<file path="src/rtl/serial_adder.sv">
// -----------------------------------------------------------------------------
// serial_adder
//
// Multi-cycle bit-serial adder. Adds two WIDTH-bit operands plus a carry-in,
// STEP bits per clock, with one carry flip-flop. A request takes
// N = WIDTH/STEP add cycles. The block then spends one cycle in DONE before
// it can accept the next request.
//
// Optional feature (macro SERIAL_ADDER_SUB_EN):
//   When defined, sub=1 at start makes the block compute a - b. B is inverted
//   at latch time, the carry starts at 1 and cin is ignored. cout is the raw
//   carry, so 1 means no borrow.
//   When undefined, sub is ignored and no inversion logic exists.
//
// Parameters:
//   WIDTH     operand/result width (>= 1)
//   STEP      bits added per clock (WIDTH must be a multiple of STEP)
//
// Ports:
//   clk       rising-edge clock
//   rst_n     asynchronous active-low reset
//   start     request pulse, sampled only in IDLE
//   a, b      operands, sampled with start
//   cin       carry-in, sampled with start
//   sub       subtract request, sampled with start (optional feature only)
//   busy      high in RUN and DONE
//   done      one-cycle pulse when sum/cout/ovf are updated
//   sum       result modulo 2^WIDTH, held until the next completion
//   cout      carry out of bit WIDTH-1
//   ovf       signed overflow (carry into MSB xor carry out of MSB)
//   state_dbg current FSM state (0=IDLE, 1=RUN, 2=DONE) for observation
//
// Handshake: start is a request with no ready. It is accepted only on an
// edge where the block is IDLE (busy=0). Any start seen while busy=1 is
// dropped: it is neither queued nor treated as a restart. Each accepted
// request produces exactly one done pulse N edges after acceptance, unless
// reset intervenes.
// -----------------------------------------------------------------------------
module serial_adder #(
    parameter int WIDTH = 8,
    parameter int STEP  = 1
) (
    input  logic             clk,
    input  logic             rst_n,
    input  logic             start,
    input  logic [WIDTH-1:0] a,
    input  logic [WIDTH-1:0] b,
    input  logic             cin,
    input  logic             sub,
    output logic             busy,
    output logic             done,
    output logic [WIDTH-1:0] sum,
    output logic             cout,
    output logic             ovf,
    output logic [1:0]       state_dbg
);

    localparam int N  = WIDTH / STEP;
    localparam int CW = (N > 1) ? $clog2(N) : 1;
    localparam logic [CW-1:0] LAST = CW'(N - 1);

    generate
        if (WIDTH < 1 || STEP < 1 || (WIDTH % STEP) != 0) begin : g_bad_params
            $error("serial_adder: WIDTH must be >= 1 and a multiple of STEP");
        end
    endgenerate

    typedef enum logic [1:0] {
        IDLE = 2'd0,
        RUN  = 2'd1,
        DONE = 2'd2
    } state_t;

    state_t           state;
    logic [WIDTH-1:0] a_sr;
    logic [WIDTH-1:0] b_sr;
    logic [WIDTH-1:0] res_sr;
    logic             carry;
    logic [CW-1:0]    cnt;

    // Values loaded into the B shift register and carry flip-flop at start.
    logic [WIDTH-1:0] b_load;
    logic             carry_load;

`ifdef SERIAL_ADDER_SUB_EN
    // a - b == a + ~b + 1: invert once at latch time so the datapath is
    // the same adder in both modes.
    assign b_load     = sub ? ~b : b;
    assign carry_load = sub ? 1'b1 : cin;
`else
    assign b_load     = b;
    assign carry_load = cin;
    logic unused_sub;
    assign unused_sub = sub;
`endif

    // One STEP-wide slice of the addition per clock.
    logic [STEP:0]    psum;
    logic [WIDTH-1:0] res_next;
    logic             carry_into_msb;

    always_comb begin
        psum = {1'b0, a_sr[STEP-1:0]} + {1'b0, b_sr[STEP-1:0]}
             + {{STEP{1'b0}}, carry};

        // The new slice enters from the MSB side. After N slices, the first
        // slice has reached bit 0.
        res_next = res_sr >> STEP;
        res_next[WIDTH-1 -: STEP] = psum[STEP-1:0];

        // A sum bit is a ^ b ^ carry_in, so the carry into the top bit of
        // the slice can be recovered from its sum bit. On the last slice,
        // that top bit is bit WIDTH-1 of the result.
        carry_into_msb = a_sr[STEP-1] ^ b_sr[STEP-1] ^ psum[STEP-1];
    end

    always_ff @(posedge clk or negedge rst_n) begin
        if (!rst_n) begin
            state  <= IDLE;
            a_sr   <= '0;
            b_sr   <= '0;
            res_sr <= '0;
            carry  <= 1'b0;
            cnt    <= '0;
            busy   <= 1'b0;
            done   <= 1'b0;
            sum    <= '0;
            cout   <= 1'b0;
            ovf    <= 1'b0;
        end else begin
            case (state)
                IDLE: begin
                    done <= 1'b0;
                    if (start) begin
                        a_sr   <= a;
                        b_sr   <= b_load;
                        carry  <= carry_load;
                        res_sr <= '0;
                        cnt    <= '0;
                        busy   <= 1'b1;
                        state  <= RUN;
                    end
                end

                RUN: begin
                    a_sr   <= a_sr >> STEP;
                    b_sr   <= b_sr >> STEP;
                    carry  <= psum[STEP];
                    res_sr <= res_next;
                    cnt    <= cnt + CW'(1);
                    // sum/cout/ovf change only here, so they hold the
                    // previous result for the whole RUN phase.
                    if (cnt == LAST) begin
                        sum   <= res_next;
                        cout  <= psum[STEP];
                        ovf   <= carry_into_msb ^ psum[STEP];
                        done  <= 1'b1;
                        state <= DONE;
                    end
                end

                DONE: begin
                    done  <= 1'b0;
                    busy  <= 1'b0;
                    state <= IDLE;
                end

                default: begin
                    done  <= 1'b0;
                    busy  <= 1'b0;
                    state <= IDLE;
                end
            endcase
        end
    end

    assign state_dbg = state;

endmodule

</file>
<file path="config.mk">
export PLATFORM = asap7
export DESIGN_NAME = serial_adder
export DESIGN_NICKNAME = d
export VERILOG_FILES = /design/src/rtl/serial_adder.sv
export SDC_FILE = /design/constraint.sdc
export NUM_CORES = 1
export LEC_CHECK = 0
export BUFFER_PORTS_ARGS = -buffer_cell BUFx2_ASAP7_75t_R
export CELL_PAD_IN_SITES_DETAIL_PLACEMENT = 1
export CELL_PAD_IN_SITES_GLOBAL_PLACEMENT = 2
export CORE_MARGIN = 1
export CORE_UTILIZATION = 39
export CORNER = BC
export CTS_CLUSTER_SIZE = 20
export DETAILED_ROUTE_END_ITERATION = 6
export HOLD_SLACK_MARGIN = 8.0
export PLACE_DENSITY_LB_ADDON = 0.1
export SLEW_MARGIN = 15
export SYNTH_ARGS = -nofsm -noshare
export SYNTH_HDL_FRONTEND = slang
export SYNTH_SLANG_ARGS = --single-unit
</file>
<file path="constraint.sdc">
# times in ps, capacitances in fF
create_clock -name clk -period 215 [get_ports clk]
set_clock_uncertainty 5 [all_clocks]
set_input_delay 21.5 -clock clk [delete_from_list [all_inputs] [get_ports clk]]
set_output_delay 21.5 -clock clk [all_outputs]
set_load 2 [all_outputs]
</file>
<file path="asap7_excerpts/config.mk">
# Some lines of asap7/config.mk
# A value set with ?= is a default, which the design's own settings replace.
export DONT_USE_CELLS          = *x1p*_ASAP7* *xp*_ASAP7*
export DONT_USE_CELLS          += SDF* ICG*
export IO_PLACER_H             ?= M4
export IO_PLACER_V             ?= M5
export MIN_ROUTING_LAYER       ?= M2
export MIN_CLK_ROUTING_LAYER   ?= M4
export MAX_ROUTING_LAYER       ?= M7
</file>
<file path="asap7_excerpts/tech.lef">
# Some lines of asap7/lef/asap7_tech_1x_201209.lef
LAYER M1
  TYPE ROUTING ;
  DIRECTION VERTICAL ;
  PITCH 0.036 ;
  WIDTH 0.018 ;
END M1
LAYER M2
  TYPE ROUTING ;
  DIRECTION HORIZONTAL ;
  WIDTH 0.018 ;
  PITCH 0.045 0.036 ;
END M2
LAYER M3
  TYPE ROUTING ;
  DIRECTION VERTICAL ;
  PITCH 0.036 ;
  WIDTH 0.018 ;
END M3
LAYER M4
  TYPE ROUTING ;
  DIRECTION HORIZONTAL ;
  PITCH 0.048 ;
  WIDTH 0.024 ;
END M4
LAYER M5
  TYPE ROUTING ;
  DIRECTION VERTICAL ;
  PITCH 0.048 ;
  WIDTH 0.024 ;
END M5
LAYER M6
  TYPE ROUTING ;
  DIRECTION HORIZONTAL ;
  PITCH 0.064 ;
  WIDTH 0.032 ;
END M6
LAYER M7
  TYPE ROUTING ;
  DIRECTION VERTICAL ;
  PITCH 0.064 ;
  WIDTH 0.032 ;
  TYPE ROUTING ;
  DIRECTION VERTICAL ;
END M7
# Some lines of asap7/lef/asap7sc7p5t_28_R_1x_220121a.lef
SITE asap7sc7p5t
  CLASS CORE ;
  SIZE 0.054 BY 0.270 ;
END asap7sc7p5t
</file>
<file path="asap7_excerpts/setRC.tcl">
# Some lines of asap7/setRC.tcl
# Resistance in kohm and capacitance in fF, per um of wire. Final timing uses extracted values instead.
set_layer_rc -layer M2 -resistance 4.62311E-02 -capacitance 1.84542E-01
set_layer_rc -layer M3 -resistance 3.63251E-02 -capacitance 1.53955E-01
set_layer_rc -layer M4 -resistance 2.03083E-02 -capacitance 1.89434E-01
set_layer_rc -layer M5 -resistance 1.93005E-02 -capacitance 1.71593E-01
set_layer_rc -layer M6 -resistance 1.18619E-02 -capacitance 1.76146E-01
set_layer_rc -layer M7 -resistance 1.25311E-02 -capacitance 1.47030E-01
set_wire_rc -signal -resistance 3.23151E-02 -capacitance 1.73323E-01
set_wire_rc -clock -resistance 5.13971E-02 -capacitance 1.44549E-01
</file>
<file path="asap7_excerpts/cells.lib">
/* Parts of the Liberty data used for synthesis and timing (excerpt, values as in the source). It
   holds, for a selection of cell families, the type with the most total area after synthesis of run
   1. It also covers part of the worst setup path after layout of run 1. Delay tables are given for
   some arcs of that path. Units and nominal conditions, the same in each file, are given once.
   Everything else is left out. */
/* asap7/lib/NLDM/asap7sc7p5t_AO_RVT_FF_nldm_211120.lib.gz */
library (asap7sc7p5t_AO_RVT_FF_nldm_211120) {
  delay_model : table_lookup;
  capacitive_load_unit (1,ff);
  leakage_power_unit : "1pW";
  time_unit : "1ps";
  voltage_unit : "1V";
  input_threshold_pct_fall : 50;
  input_threshold_pct_rise : 50;
  nom_temperature : 0;
  nom_voltage : 0.77;
  output_threshold_pct_fall : 50;
  output_threshold_pct_rise : 50;
  slew_lower_threshold_pct_fall : 10;
  slew_lower_threshold_pct_rise : 10;
  slew_upper_threshold_pct_fall : 90;
  slew_upper_threshold_pct_rise : 90;
  operating_conditions (PVT_0P77V_0C) {
    process : 1;
    temperature : 0;
    voltage : 0.77;
  }
  cell (AOI21x1_ASAP7_75t_R) {
    area : 0.11664;
    leakage_power () {
      value : 80.7926;
    }
    pin (Y) {
      direction : output;
      function : "(!A1 * !B) + (!A2 * !B)";
    }
    pin (A1) {
      direction : input;
      capacitance : 1.23979;
      rise_capacitance : 1.22328;
      fall_capacitance : 1.23979;
    }
    pin (A2) {
      direction : input;
      capacitance : 1.08977;
      rise_capacitance : 1.08884;
      fall_capacitance : 1.08977;
    }
    pin (B) {
      direction : input;
      capacitance : 1.24162;
      rise_capacitance : 1.24162;
      fall_capacitance : 1.23913;
    }
  }
}
/* asap7/lib/NLDM/asap7sc7p5t_OA_RVT_FF_nldm_211120.lib.gz */
library (asap7sc7p5t_OA_RVT_FF_nldm_211120) {
  cell (OA211x2_ASAP7_75t_R) {
    area : 0.11664;
    leakage_power () {
      value : 109.87;
    }
    pin (Y) {
      direction : output;
      function : "(A1 * B * C) + (A2 * B * C)";
    }
    pin (A1) {
      direction : input;
      capacitance : 0.541166;
      rise_capacitance : 0.536639;
      fall_capacitance : 0.541166;
    }
    pin (A2) {
      direction : input;
      capacitance : 0.570419;
      rise_capacitance : 0.570067;
      fall_capacitance : 0.570419;
    }
    pin (B) {
      direction : input;
      capacitance : 0.437017;
      rise_capacitance : 0.437017;
      fall_capacitance : 0.430291;
    }
    pin (C) {
      direction : input;
      capacitance : 0.447261;
      rise_capacitance : 0.447261;
      fall_capacitance : 0.439142;
    }
  }
}
/* asap7/lib/NLDM/asap7sc7p5t_SIMPLE_RVT_FF_nldm_211120.lib.gz */
library (asap7sc7p5t_SIMPLE_RVT_FF_nldm_250407) {
  lu_table_template (delay_template_7x7) {
    variable_1 : input_net_transition;
    variable_2 : total_output_net_capacitance;
  }
  cell (NAND2x1_ASAP7_75t_R) {
    area : 0.08748;
    pin (Y) {
      direction : output;
      function : "(!A) + (!B)";
      timing () {
        related_pin : "B";
        timing_sense : negative_unate;
        timing_type : combinational;
        cell_rise (delay_template_7x7) {
          index_1 ("5, 10, 20, 40, 80, 160, 320");
          index_2 ("0.72, 1.44, 2.88, 5.76, 11.52, 23.04, 46.08");
          values ( \
            "6.22961, 8.31209, 12.2772, 19.9626, 35.14, 65.3641, 125.764", \
            "7.80387, 9.91639, 13.8902, 21.6295, 36.8554, 67.1283, 127.512", \
            "10.0462, 12.84, 17.2648, 25.0184, 40.2995, 70.6058, 131.058", \
            "13.3297, 16.99, 22.7989, 31.8865, 47.2529, 77.6117, 138.115", \
            "18.2496, 23.0692, 30.6842, 42.7136, 61.0688, 91.7357, 152.261", \
            "25.8527, 32.0535, 42.1948, 58.0262, 82.2779, 119.461, 180.477", \
            "38.1517, 46.3585, 59.5284, 80.5217, 112.785, 161.697, 236.168" \
          );
        }
      }
    }
    pin (A) {
      direction : input;
      capacitance : 1.07898;
      rise_capacitance : 1.07898;
      fall_capacitance : 1.04531;
    }
    pin (B) {
      direction : input;
      capacitance : 1.08055;
      rise_capacitance : 1.07894;
      fall_capacitance : 1.08055;
    }
  }
  cell (NOR2x2_ASAP7_75t_R) {
    area : 0.1458;
    pin (Y) {
      direction : output;
      function : "(!A * !B)";
      timing () {
        related_pin : "A";
        timing_sense : negative_unate;
        timing_type : combinational;
        cell_fall (delay_template_7x7) {
          index_1 ("5, 10, 20, 40, 80, 160, 320");
          index_2 ("1.44, 2.88, 5.76, 11.52, 23.04, 46.08, 92.16");
          values ( \
            "6.93264, 8.73211, 12.1946, 18.9811, 32.4361, 59.2911, 112.931", \
            "8.44666, 10.2645, 13.7471, 20.5541, 34.041, 60.8854, 114.546", \
            "10.7156, 13.02, 16.8879, 23.7455, 37.2477, 64.1424, 117.774", \
            "13.7775, 16.8085, 21.8272, 29.9906, 43.7167, 70.5953, 124.258", \
            "17.9366, 21.8517, 28.4557, 39.1611, 55.9979, 83.5882, 137.283", \
            "23.6692, 28.6913, 37.2894, 51.4539, 73.5418, 107.884, 163.325", \
            "31.7071, 38.2692, 49.5177, 67.7089, 96.9505, 142.348, 211.687" \
          );
        }
      }
    }
    pin (A) {
      direction : input;
      capacitance : 2.10831;
      rise_capacitance : 2.03878;
      fall_capacitance : 2.10831;
    }
    pin (B) {
      direction : input;
      capacitance : 2.22658;
      rise_capacitance : 2.22658;
      fall_capacitance : 2.22236;
    }
  }
  cell (OR3x1_ASAP7_75t_R) {
    area : 0.08748;
    cell_leakage_power : 72.8067;
    leakage_power () {
      value : 72.8067;
    }
    pin (Y) {
      direction : output;
      function : "(A) + (B) + (C)";
    }
    pin (A) {
      direction : input;
      capacitance : 0.653695;
      rise_capacitance : 0.653695;
      fall_capacitance : 0.652467;
    }
    pin (B) {
      direction : input;
      capacitance : 0.613187;
      rise_capacitance : 0.60146;
      fall_capacitance : 0.613187;
    }
    pin (C) {
      direction : input;
      capacitance : 0.646268;
      rise_capacitance : 0.633163;
      fall_capacitance : 0.646268;
    }
  }
}
/* asap7/lib/NLDM/asap7sc7p5t_SEQ_RVT_FF_nldm_220123.lib */
library (asap7sc7p5t_SEQ_RVT_FF_nldm_220123) {
  cell (DFFASRHQNx1_ASAP7_75t_R) {
    area : 0.37908;
    leakage_power () {
      value : 190.671;
    }
    pin (QN) {
      direction : output;
      function : "IQN";
    }
    pin (CLK) {
      direction : input;
      capacitance : 0.503152;
      rise_capacitance : 0.503152;
      fall_capacitance : 0.502958;
    }
    pin (D) {
      direction : input;
      capacitance : 0.623429;
      rise_capacitance : 0.623429;
      fall_capacitance : 0.620511;
    }
    pin (RESETN) {
      direction : input;
      capacitance : 0.802909;
      rise_capacitance : 0.802909;
      fall_capacitance : 0.800303;
    }
    pin (SETN) {
      direction : input;
      capacitance : 1.16446;
      rise_capacitance : 1.16211;
      fall_capacitance : 1.16446;
    }
    ff (IQN,IQNN) {
      clear : "!SETN";
      clocked_on : "CLK";
      next_state : "!D";
      preset : "!RESETN";
    }
  }
}
</file>
# ---- Cells and area after synthesis of run 1, for the excerpt's cell types
# cell_type count total_area_um2
set synth_cells_by_type {}
lappend synth_cells_by_type {DFFASRHQNx1 41 15.542}
lappend synth_cells_by_type {AOI21x1 16 1.866}
lappend synth_cells_by_type {OA211x2 15 1.750}
lappend synth_cells_by_type {OR3x1 17 1.487}
lappend synth_cells_by_type {NAND2x1 11 0.962}
lappend synth_cells_by_type {NOR2x2 1 0.146}
lappend synth_cells_by_type {{other types (19)} 91 7.757}
lappend synth_cells_by_type {total 192 29.510}

# ---- Cell delays on the worst setup path of the routed design of run 1
# With extracted wires. A load is pins plus wire; the timer also models wire resistance, so a delay can differ from the table's value at that load.
dict set report layout_launch {
  kind {reg-to-reg}
  launch_clk_at_ps 40.4
}
# cell_type pins edges input_wire_delay_ps in_slew_ps fanout load_fF cell_delay_ps out_arrival_ps
set layout_path_arcs {}
lappend layout_path_arcs {DFFASRHQNx1 {CLK to QN} {rise to fall} 0.0 30.4 8 8.79 70.3 110.7}
lappend layout_path_arcs {INVx3 {A to Y} {fall to rise} 1.1 58.2 20 17.34 34.0 145.9}
lappend layout_path_arcs {NOR2x2 {A to Y} {rise to fall} 1.1 49.6 20 18.81 39.7 186.6}
lappend layout_path_arcs {NAND2x1 {B to Y} {fall to rise} 1.7 61.9 1 0.76 16.2 204.5}
lappend layout_path_arcs {OA21x2 {B to Y} {rise to rise} 0.1 17.7 1 0.81 17.4 221.9}
dict set report layout_path_end {
  t_arrival_ps 222.0
  t_required_ps 237.9
  slack_ps 15.9
}

==> results.md, run 1 <==
* CTS tree: done
* Syn avg cell area at approximately 0.15 sq um
* DRC viols at 0
* Per-cell routed wire length at roughly 1.6 um
* Outcome: finished, final reports clean
* Layout overhead on the synthesized area at 22.63%
* Endpoint class of the critical path: flop
* Syn Inst Count at between 150 and 200
* IO buf count at 33
* GR Overflow Total at 0
* Fin crit period at approximately 200 ps
* Power per Cell Area at around 43000 nW/um^2
* Dpl hpwl at ~360 um
* Number of buffers created by CTS at 5
* Antenna cells at 0
* Total chip power at 1562 uW
* Post-synth ARST share at 1.000
* Setup tns final at 0 ps
* Hold Crit Class: input port to async pin
* CP cell instances: INVx3 -> NOR2x2 -> NAND2x1 -> OA21x2
* Clk buf depth at 2
* Setup CP Type: flop to flop
* Flops & latches, synth at between 40 and 50
* Final WL at 540 um
* Full die area at ~110 sq um
* First-pass GRT wire length at approximately 890 um
* Ys flop type: DFFASRHQNx1
* Clock latency at the later pin of the worst-skew pair at between 40 and 50 ps
* Clk root buf: BUFx2
* CP max-delay cell: DFFASRHQNx1
* Final Setup Violations at 0
* RSZ-0062 raised after global routing: no
* Die Wd at roughly 11 um
* Worst stage delay on the critical path at 70 ps
* DRT M2 WL at between 200 and 250 um
* Leakage at about 0.015 uW
* Critical path launch point type: flop
* Final instance area at around 36 sq um
* Reg area at around 16 sq um
* Period utilisation layout at 0.9259
* Vias in the first global route at 1919
* Row count at 31
* Max Clock Freq at about 5.0 GHz
* Critical Path RT at 238 ps
* Post-route ant nets at 0
* Largest net degree at the start of global routing at 42
* CP Data Arrival Time at 222 ps
* GRT Util Overall at 0.06161
* # IOs at 35
* Via count at a little under 2000
* Worst vdd ir at 7.561 mV
* Routability Congestion at between 0.5 and 0.6
* FILL cells at between 500 and 600
* Fraction of layout instances using a drive strength above 1 at 0.3630
* Vias per std cell at around 5.7
* Core Region at ~72 sq um
* CP Buf/Inv Count at 1
* M4 WL at about 42 um
* Clock Pin Slew Worst Setup and Hold Paths at approximately 31 ps
* Rel. slew slack at 0.5599
* Clock sink count at 41
* Family with the most delay on the worst path: flip-flops
* Synth warnings at 1
* Final Hold Violating Endpoints at 0
* Placed cell areas at between 30 and 40 sq um
* Worst Tran Pin Value at between 100 and 150 ps
* Crit Path Max Fanout at 20
* Die Ht at 10.70 um
* Drt pass-1 iters at 3
* Layout Nets at between 300 and 400
* Post-synthesis sequential area ratio at 0.5267
* H-tree Lvls at 2
* Multi-input gate area at approximately 11 sq um
* Routed wl M3 at ~250 um
* Post-synthesis cell type count at 25
* DRT iter0 DRCs at 31
* Cell Area, Synth at 29.51 sq um
* Starting Density at 0.4081
* MaxCap Viol Count at 0
* Final Max Slew Viols at 0
* DR top layer: M5
-- final timing paths --
path                              start       to  slack (ps)  cells past startpoint
max                        state_dbg[1]     cout          16                      4
min                               rst_n   cnt[2]           7                      2
max reg2reg                state_dbg[1]     cout          16                      4
max in group asynchronous         rst_n   sum[3]         168                      2
min in group clk                   a[2]  a_sr[2]          10                      5
min reg2reg                        done     done          35                      1
-- routing by layer --
| metal | global-route usage | vias up |
|---|---|---|
| M7 | 0 | - |
| M6 | 0 | 0 |
| M5 | 0.02063 | 0 |
| M4 | 0.02633 | 17 |
| M3 | 0.1183 | 70 |
| M2 | 0.1372 | 1107 |
| M1 | - | 764 |
-- cell type report --
cell class              count  area share
flip-flops and latches     41      0.4295
multi-input cells         102      0.2990
repair buffers             55      0.1124
well taps                  62     0.04996
tie cells                  41     0.04956
inverters                  34     0.04271
clock buffers               5     0.01007
clock inverters             3    0.006849
-- kinds of logic (layout without fill, tap and decap cells) --
kind of cell / Yosys count / in the layout / share of synthesized area
XOR/XNOR: 1 / 1 / 0.005435
adder cells (fa/ha/maj): 1 / 1 / 0.006917
AO/OA/AOI/OAI: 62 / 62 / 0.2391
other: 1 / 41 / 0.001482
flip-flops: 41 / 41 / 0.5267
AND/OR/NAND/NOR: 38 / 38 / 0.1151
buffers and inverters: 48 / 97 / 0.1052
-- cells in the mapped netlist (2+ instances only) --
library cell,instances,area share
DFFASRHQNx1,41,0.53
INVx1,32,0.047
OR3x1,17,0.050
AOI21x1,16,0.063
OA21x2,16,0.055
OA211x2,15,0.059
NAND2x1,11,0.033
OAI22x1,7,0.035
BUFx6f,6,0.030
AO21x1,5,0.015
BUFx3,5,0.015
AND2x2,3,0.0089
OAI21x1,3,0.012
AND3x1,2,0.0059
BUFx2,2,0.0049
NOR2x1,2,0.0059
-- layout by cell type, fill, tap and decap left out, drive strengths merged --
cell type / instances
XOR2: 1
AND2: 3
FA: 1
AOI21: 16
OA21: 16
OR2: 1
NOR2: 3
BUF: 60
OAI22: 7
AND3: 2
OA211: 15
OR3: 17
TIEHI: 41
OR4: 1
INV: 37
AO21: 5
OAI21: 3
NAND2: 11
DFFASRHQN: 41
-- report_power, final --
part,switching (uW),internal (uW),total [uW]
registers,113,492,605
logic,402,408,810
clock network,106,41.4,147
total,621,941,1560
-- stage by stage --
step / hold slack [ps] / std cells / utilization / setup WS (ps)
floorplan: -0.4035 / 232 / - / 50.09
global placement: 33.97 / 317 / 0.4736 / 12.54
detailed placement: 34.26 / 317 / 0.4736 / 9.591
CTS: 8.351 / 342 / 0.4992 / 3.887
global route: 8.811 / 343 / 0.5004 / 5.659
finish: 7.160 / 343 / 0.5004 / 15.94
-- worst reg2reg max path: stages, from the launching register on --
cell and delay (ps):
DFFASRHQNx1 70, INVx3 35, NOR2x2 41, NAND2x1 18, OA21x2 17
-- repair_timing --
item,4_1_cts,5_1_grt
setup buffers,0,0
hold buffers,17,1
endpoints found under the hold margin,57,1
endpoints found under the setup margin,0,9
gates resized for setup,0,1
-- state kept, by name, indices dropped and copies added, names as in the netlist --
name	cells
a_sr	8
b_sr	8
sum	8
res_sr	7
cnt	3
state_dbg	2
busy	1
carry	1
cout	1
done	1
ovf	1
Power figures use the tool's default switching activity.
==> run 2, diff against run 1 <==
Settings changed: ABC_AREA set to 0, CORE_ASPECT_RATIO set to 0.7.
==> results.md, run 2 (synthesis results as in run 1) <==
* GR Overflow Total at 0 (unchanged)
* Post_cts resized at 0 (unchanged)
* Clk buf depth at 2 (unchanged)
* Critical Path RT at 237 ps (was 238 ps)
* CP Buf/Inv Count at 0 (was 1)
* Setup CP Type: flop to flop (unchanged)
* Layout Nets at 303 (was 302)
* Worst Tran Pin Value at 134.3 ps (was 140.8 ps)
* Number of buffers created by CTS at 5 (unchanged)
* Row count at 26 (was 31)
* Placed cell areas at 34.13 sq um (was 34.25 sq um)
* Critical path launch point type: flop (unchanged)
* Final Setup Violations at 0 (unchanged)
* Per-cell routed wire length at 1.560 um (was 1.574 um)
* Multi-input gate area at 10.82 sq um (unchanged)
* Core Util, Final at 0.4954 (was 0.5004)
* Period utilisation layout at 0.8350 (was 0.9259)
* Max Clock Freq at 5.570 GHz (was 5.024 GHz)
* Hold Crit Class: input port to async pin (unchanged)
* GRT Util Overall at 0.05929 (was 0.06161)
* Final WL at 521 um (was 540 um)
* Setup tns final at 0 ps (unchanged)
* Drt pass-1 iters at 2 (was 3)
* Clock Pin Slew Worst Setup and Hold Paths at 28 ps (was 31 ps)
* Hold slack at 7.144 ps (was 7.160 ps)
* Reg area at 15.54 sq um (unchanged)
* Vias in the first global route at 1908 (was 1919)
* DRT iter0 DRCs at 64 (was 31)
* Fraction of layout instances using a drive strength above 1 at 0.3652 (was 0.3630)
* Outcome: finished, final reports clean (unchanged)
* Via count at 1960 (was 1958)
* Power per Cell Area at 43600 nW/um^2 (was 43160 nW/um^2)
* Vias per std cell at 5.868 (was 5.708)
* Commonest non-fill, non-tap cell in the layout: BUFx2 (unchanged)
* Die Wd at 12.40 um (was 10.70 um)
* RSZ-0062 raised after global routing: no (unchanged)
* Clock sink count at 41 (unchanged)
* Final Max Slew Viols at 0 (unchanged)
* Antenna cells at 0 (unchanged)
* MaxCap Viol Count at 0 (unchanged)
* DRT M2 WL at 232 um (was 230 um)
* IO buf count at 33 (unchanged)
* Final instance area at 36.06 sq um (was 36.19 sq um)
* Worst vdd ir at 15.14 mV (was 7.561 mV)
* # IOs at 35 (unchanged)
* Post-route ant nets at 0 (unchanged)
* Total chip power at 1572 uW (was 1562 uW)
* Layout overhead on the synthesized area at 22.18% (was 22.63%)
* Routed wl M3 at 227 um (was 248 um)
* Rel. slew slack at 0.5802 (was 0.5599)
* Family with the most delay on the worst path: simple AND/OR/NAND/NOR gates (was flip-flops)
* CP Data Arrival Time at 201 ps (was 222 ps)
* CP max-delay cell: DFFASRHQNx1 (unchanged)
* Full die area at 115.0 sq um (was 114.4 sq um)
* Endpoint class of the critical path: flop (unchanged)
* FILL cells at 505 (was 506)
* Largest net degree at the start of global routing at 42 (unchanged)
* Core Region at 72.78 sq um (was 72.32 sq um)
* Clk root buf: BUFx2 (unchanged)
* Dpl hpwl at 361.6 um (was 360.9 um)
* M4 WL at 38 um (was 42 um)
* Final Hold Violating Endpoints at 0 (unchanged)
* Most frequent cells in the layout: BUFx2, DFFASRHQNx1, TIEHIx1 (unchanged)
* Largest registers: a_sr x8, b_sr x8, sum x8 (unchanged)
* Fin crit period at 179.5 ps (was 199.1 ps)
* Die Ht at 9.277 um (was 10.70 um)
* DRC viols at 0 (unchanged)
* Crit Path Max Fanout at 20 (unchanged)
* Routability Congestion at 0.5023 (was 0.5079)
* Crit path depth at 3 (was 4)
* H-tree Lvls at 2 (unchanged)
* Starting Density at 0.4055 (was 0.4081)
* First-pass GRT wire length at 877 um (was 894 um)
* CTS tree: done (unchanged)
* Leakage at 0.01558 uW (was 0.01533 uW)
* Worst R2R Path Depth at 3 (was 4)
* CP cell instances: OR4x1 -> NOR2x2 -> OA21x2 (was INVx3 -> NOR2x2 -> NAND2x1 -> OA21x2)
* Clock latency at the later pin of the worst-skew pair at 40 ps (was 41 ps)
* Worst stage delay on the critical path at 58 ps (was 70 ps)
-- run 2: cell types whose count changed in the layout (fill, tap and decap cells not counted) --
| cell | previous run | this run |
|---|---|---|
| BUFx3 | 4 | 6 |
| BUFx8 | 0 | 1 |
| INVx2 | 0 | 1 |
| INVx3 | 4 | 2 |
| INVx5 | 1 | 0 |
-- run 2: report_power, final --
part | switching [uW] | total, uW | leakage (uW) | internal (uW)
clock network | 93.0 | 154 | 0.000462 | 60.9
registers | 108 | 600 | 0.00475 | 492
logic | 406 | 818 | 0.0104 | 413
-- run 2: what timing repair did --
| item | CTS | global route |
|---|---|---|
| hold buffers | 17 | 0 |
| setup buffers | 0 | 0 |
| hold endpoints to repair | 57 | 0 |
-- run 2: final cells by class --
type,instances,share of cell area
tie cells,41,0.04974
clock inverters,1,0.002022
multi-input cells,102,0.3000
well taps,52,0.04205
inverters,34,0.04246
repair buffers,56,0.1156
clock buffers,7,0.01698
flip-flops and latches,41,0.4311
-- run 2: layer usage --
metal,part of all wire,GRT usage,vias to the layer above
M6,0,0,0
M3,0.44,0.1013,71
M4,0.073,0.02502,22
M2,0.45,0.1461,1101
M5,0.044,0.02172,0
M7,0,0,-
M1,-,-,766
-- run 2: per-stage QoR --
step                std cells  setup slack (ps)
floorplan                 232             50.09
global placement          309             40.80
detailed placement        309             40.37
CTS                       334             35.45
global route              334             27.52
finish                    334             35.48
-- run 2: path summary, 6_finish.rpt --
| kind | start | end | slack (ps) |
|---|---|---|---|
| min in group clk | b[1] | b_sr[1] | 12 |
| hold reg to reg | a_sr[6] | a_sr[6] | 35 |
| hold / removal | rst_n | sum[4] | 7 |
| setup reg to reg | cnt[1] | sum[7] | 35 |
| setup / recovery | cnt[1] | sum[7] | 35 |
| max in group asynchronous | rst_n | ovf | 166 |
==> run 3, diff against run 2 <==
Settings changed: CORE_UTILIZATION 39 to 35.
Clock period 215 ps to 150 ps, I/O delays scaled along.
==> results.md, run 3 (synthesis results as in run 1) <==
* Hold path endpoint: busy
* Starting Density at 0.3579 (was 0.4055)
* Fin crit period at 160.5 ps (was 179.5 ps)
* Row count at 28 (was 26)
* GR M3 Demand/Resource at 0.1116 (was 0.1013)
* Period utilisation layout at 1.070 (was 0.8350)
* Final Max Slew Viols at 0 (unchanged)
* Per-cell routed wire length at 1.661 um (was 1.560 um)
* Final instance area at 41.36 sq um (was 36.06 sq um)
* Drt pass-1 iters at 2 (unchanged)
* Worst vdd ir at 17.81 mV (was 15.14 mV)
* Largest net degree at the start of global routing at 27 (was 42)
* H-tree Lvls at 2 (unchanged)
* CP Data Arrival Time at 185 ps (was 201 ps)
* DRC viols at 0 (unchanged)
* Max Clock Freq at 6.230 GHz (was 5.570 GHz)
* RSZ-0062 raised after global routing: yes (was no)
* IO buf count at 33 (unchanged)
* Placed cell areas at 36.11 sq um (was 34.13 sq um)
* Fraction of layout instances using a drive strength above 1 at 0.4636 (was 0.3652)
* Worst setup margin at -10.52 ps (was 35.48 ps)
* First-pass GRT wire length at 1000 um (was 877 um)
* Critical Path RT at 174 ps (was 237 ps)
* Final Hold Violating Endpoints at 0 (unchanged)
* Clk buf depth at 2 (unchanged)
* Clock latency at the later pin of the worst-skew pair at 41 ps (was 40 ps)
* Placed instance count at 330 (was 309)
* Final WL at 641 um (was 521 um)
* Fin cells at 386 (was 334)
* Vias per std cell at 5.886 (was 5.868)
* Layout overhead on the synthesized area at 40.17% (was 22.18%)
* DRT iter0 DRCs at 52 (was 64)
* GR Util M4 at 0.02463 (was 0.02502)
* Clk root buf: BUFx4 (was BUFx2)
* Layout Nets at 352 (was 303)
* GR Overflow Total at 0 (unchanged)
* Setup CP Type: flop to flop (unchanged)
* Vias in the first global route at 2086 (was 1908)
* MaxCap Viol Count at 0 (unchanged)
* Antenna cells at 0 (unchanged)
* Critical path launch point type: flop (unchanged)
* Post-route ant nets at 0 (unchanged)
* Hold Crit Class: input port to flop (was input port to async pin)
* Routability Congestion at 0.4958 (was 0.5023)
* M2 Track Usage GR at 0.1595 (was 0.1461)
* Hold Crit Depth at 4
* Commonest non-fill, non-tap cell in the layout: BUFx2 (unchanged)
* Worst Tran Pin Value at 49.02 ps (was 134.3 ps)
* M4 WL at 44 um (was 38 um)
* DRT M2 WL at 295 um (was 232 um)
* Die Wd at 12.97 um (was 12.40 um)
* CTS tree: done (unchanged)
* Gr busiest metal: M2 (unchanged)
* Worst R2R Path Depth at 4 (was 3)
* Worst r2r dst: sum[4] (was sum[7])
* # IOs at 35 (unchanged)
* Via count at 2272 (was 1960)
* GRT Util Overall at 0.06361 (was 0.05929)
* Clock sink count at 41 (unchanged)
* Leakage at 0.02073 uW (was 0.01558 uW)
* Number of buffers created by CTS at 5 (unchanged)
* Failing checks: setup timing
* Full die area at 125.6 sq um (was 115.0 sq um)
* Power per Cell Area at 62990 nW/um^2 (was 43600 nW/um^2)
* Crit Path Max Fanout at 5 (was 20)
* Outcome: finished, violations left (was finished, final reports clean)
* Largest registers: a_sr x8, b_sr x8, sum x8 (unchanged)
* Endpoint class of the critical path: flop (unchanged)
* Rel. slew slack at 0.8468 (was 0.5802)
* R2R Setup Slk at -11 ps (was 35 ps)
* Clock Pin Slew Worst Setup and Hold Paths at 17 ps (was 28 ps)
* Routed wl M3 at 280 um (was 227 um)
* RR Startpoint: state_dbg[0] (was cnt[1])
* Dpl hpwl at 400.5 um (was 361.6 um)
* HP Start: start
* Die Ht at 9.682 um (was 9.277 um)
* Final Setup Violations at 35 (was 0)
* Most frequent cells in the layout: BUFx2, DFFASRHQNx1, TIEHIx1 (unchanged)
* Core Region at 82.46 sq um (was 72.78 sq um)
run 3: changes by cell type in the layout (fill, tap and decap cells not counted), sizes merged:
cell / change
BUF: +45
INV: +1
AND2: +1
OA21: +1
run 3: critical path, cell delays in order, from the launching register on:
cell and delay, ps:
DFFASRHQNx1 54, OR4x1 38, NOR2x2 18, BUFx6f 17, OA21x2 15
run 3: repair_timing:
| item | 4_1_cts | 5_1_grt |
|---|---|---|
| pin swaps | 6 | 5 |
| gates resized for setup | 13 | 12 |
| gates cloned | 5 | 1 |
| setup endpoints to repair | 34 | 31 |
| hold buffers | 36 | 0 |
| hold endpoints to repair | 58 | 0 |
| setup buffers | 6 | 2 |
run 3: worst max path at each step:
stage                  from      to  slack (ps)  cells after the start
2_1_floorplan  state_dbg[0]    cout         -15                      5
3_3_place_gp   state_dbg[1]  sum[4]         -13                      5
3_5_place_dp   state_dbg[1]  sum[4]         -13                      5
4_1_cts               carry   carry         -12                      5
5_1_grt             b_sr[0]   carry         -14                      5
6_report       state_dbg[0]  sum[4]         -11                      4
run 3: power breakdown:
part	leakage (uW)	switching (uW)	internal [uW]
Combinational	0.0154	688	820
Sequential	0.00475	143	706
Clock	0.000576	130	119
Total	0.0207	961	1640
run 3: through the flow:
| step | setup TNS [ps] | power, uW | hold slack [ps] | util | setup slack [ps] |
|---|---|---|---|---|---|
| floorplan | -221.9 | 1937 | -6.904 | - | -14.89 |
| global placement | -254.9 | 2182 | 16.52 | 0.4379 | -12.73 |
| detailed placement | -261.1 | 2190 | 16.80 | 0.4379 | -13.21 |
| CTS | -187.4 | 2574 | 10.20 | 0.4949 | -11.54 |
| global route | -364.1 | 2698 | 10.56 | 0.5016 | -14.31 |
| finish | -262.0 | 2606 | 10.96 | 0.5016 | -10.52 |
run 3: final cells by class:
type	instances	area (sq um)
clock buffers	7	0.7582
fillers	591	41.10
inverters	34	1.604
multi-input cells	104	11.12
flip-flops and latches	41	15.54
well taps	56	1.633
tie cells	41	1.793
repair buffers	101	8.733
repair inverters	2	0.1750
run 3: layer usage:
metal / part of all wire / vias up
M1: - / 866
M2: 0.46 / 1294
M3: 0.44 / 89
M4: 0.069 / 23
M5: 0.031 / 0
M6: 0 / 0
M7: 0 / -
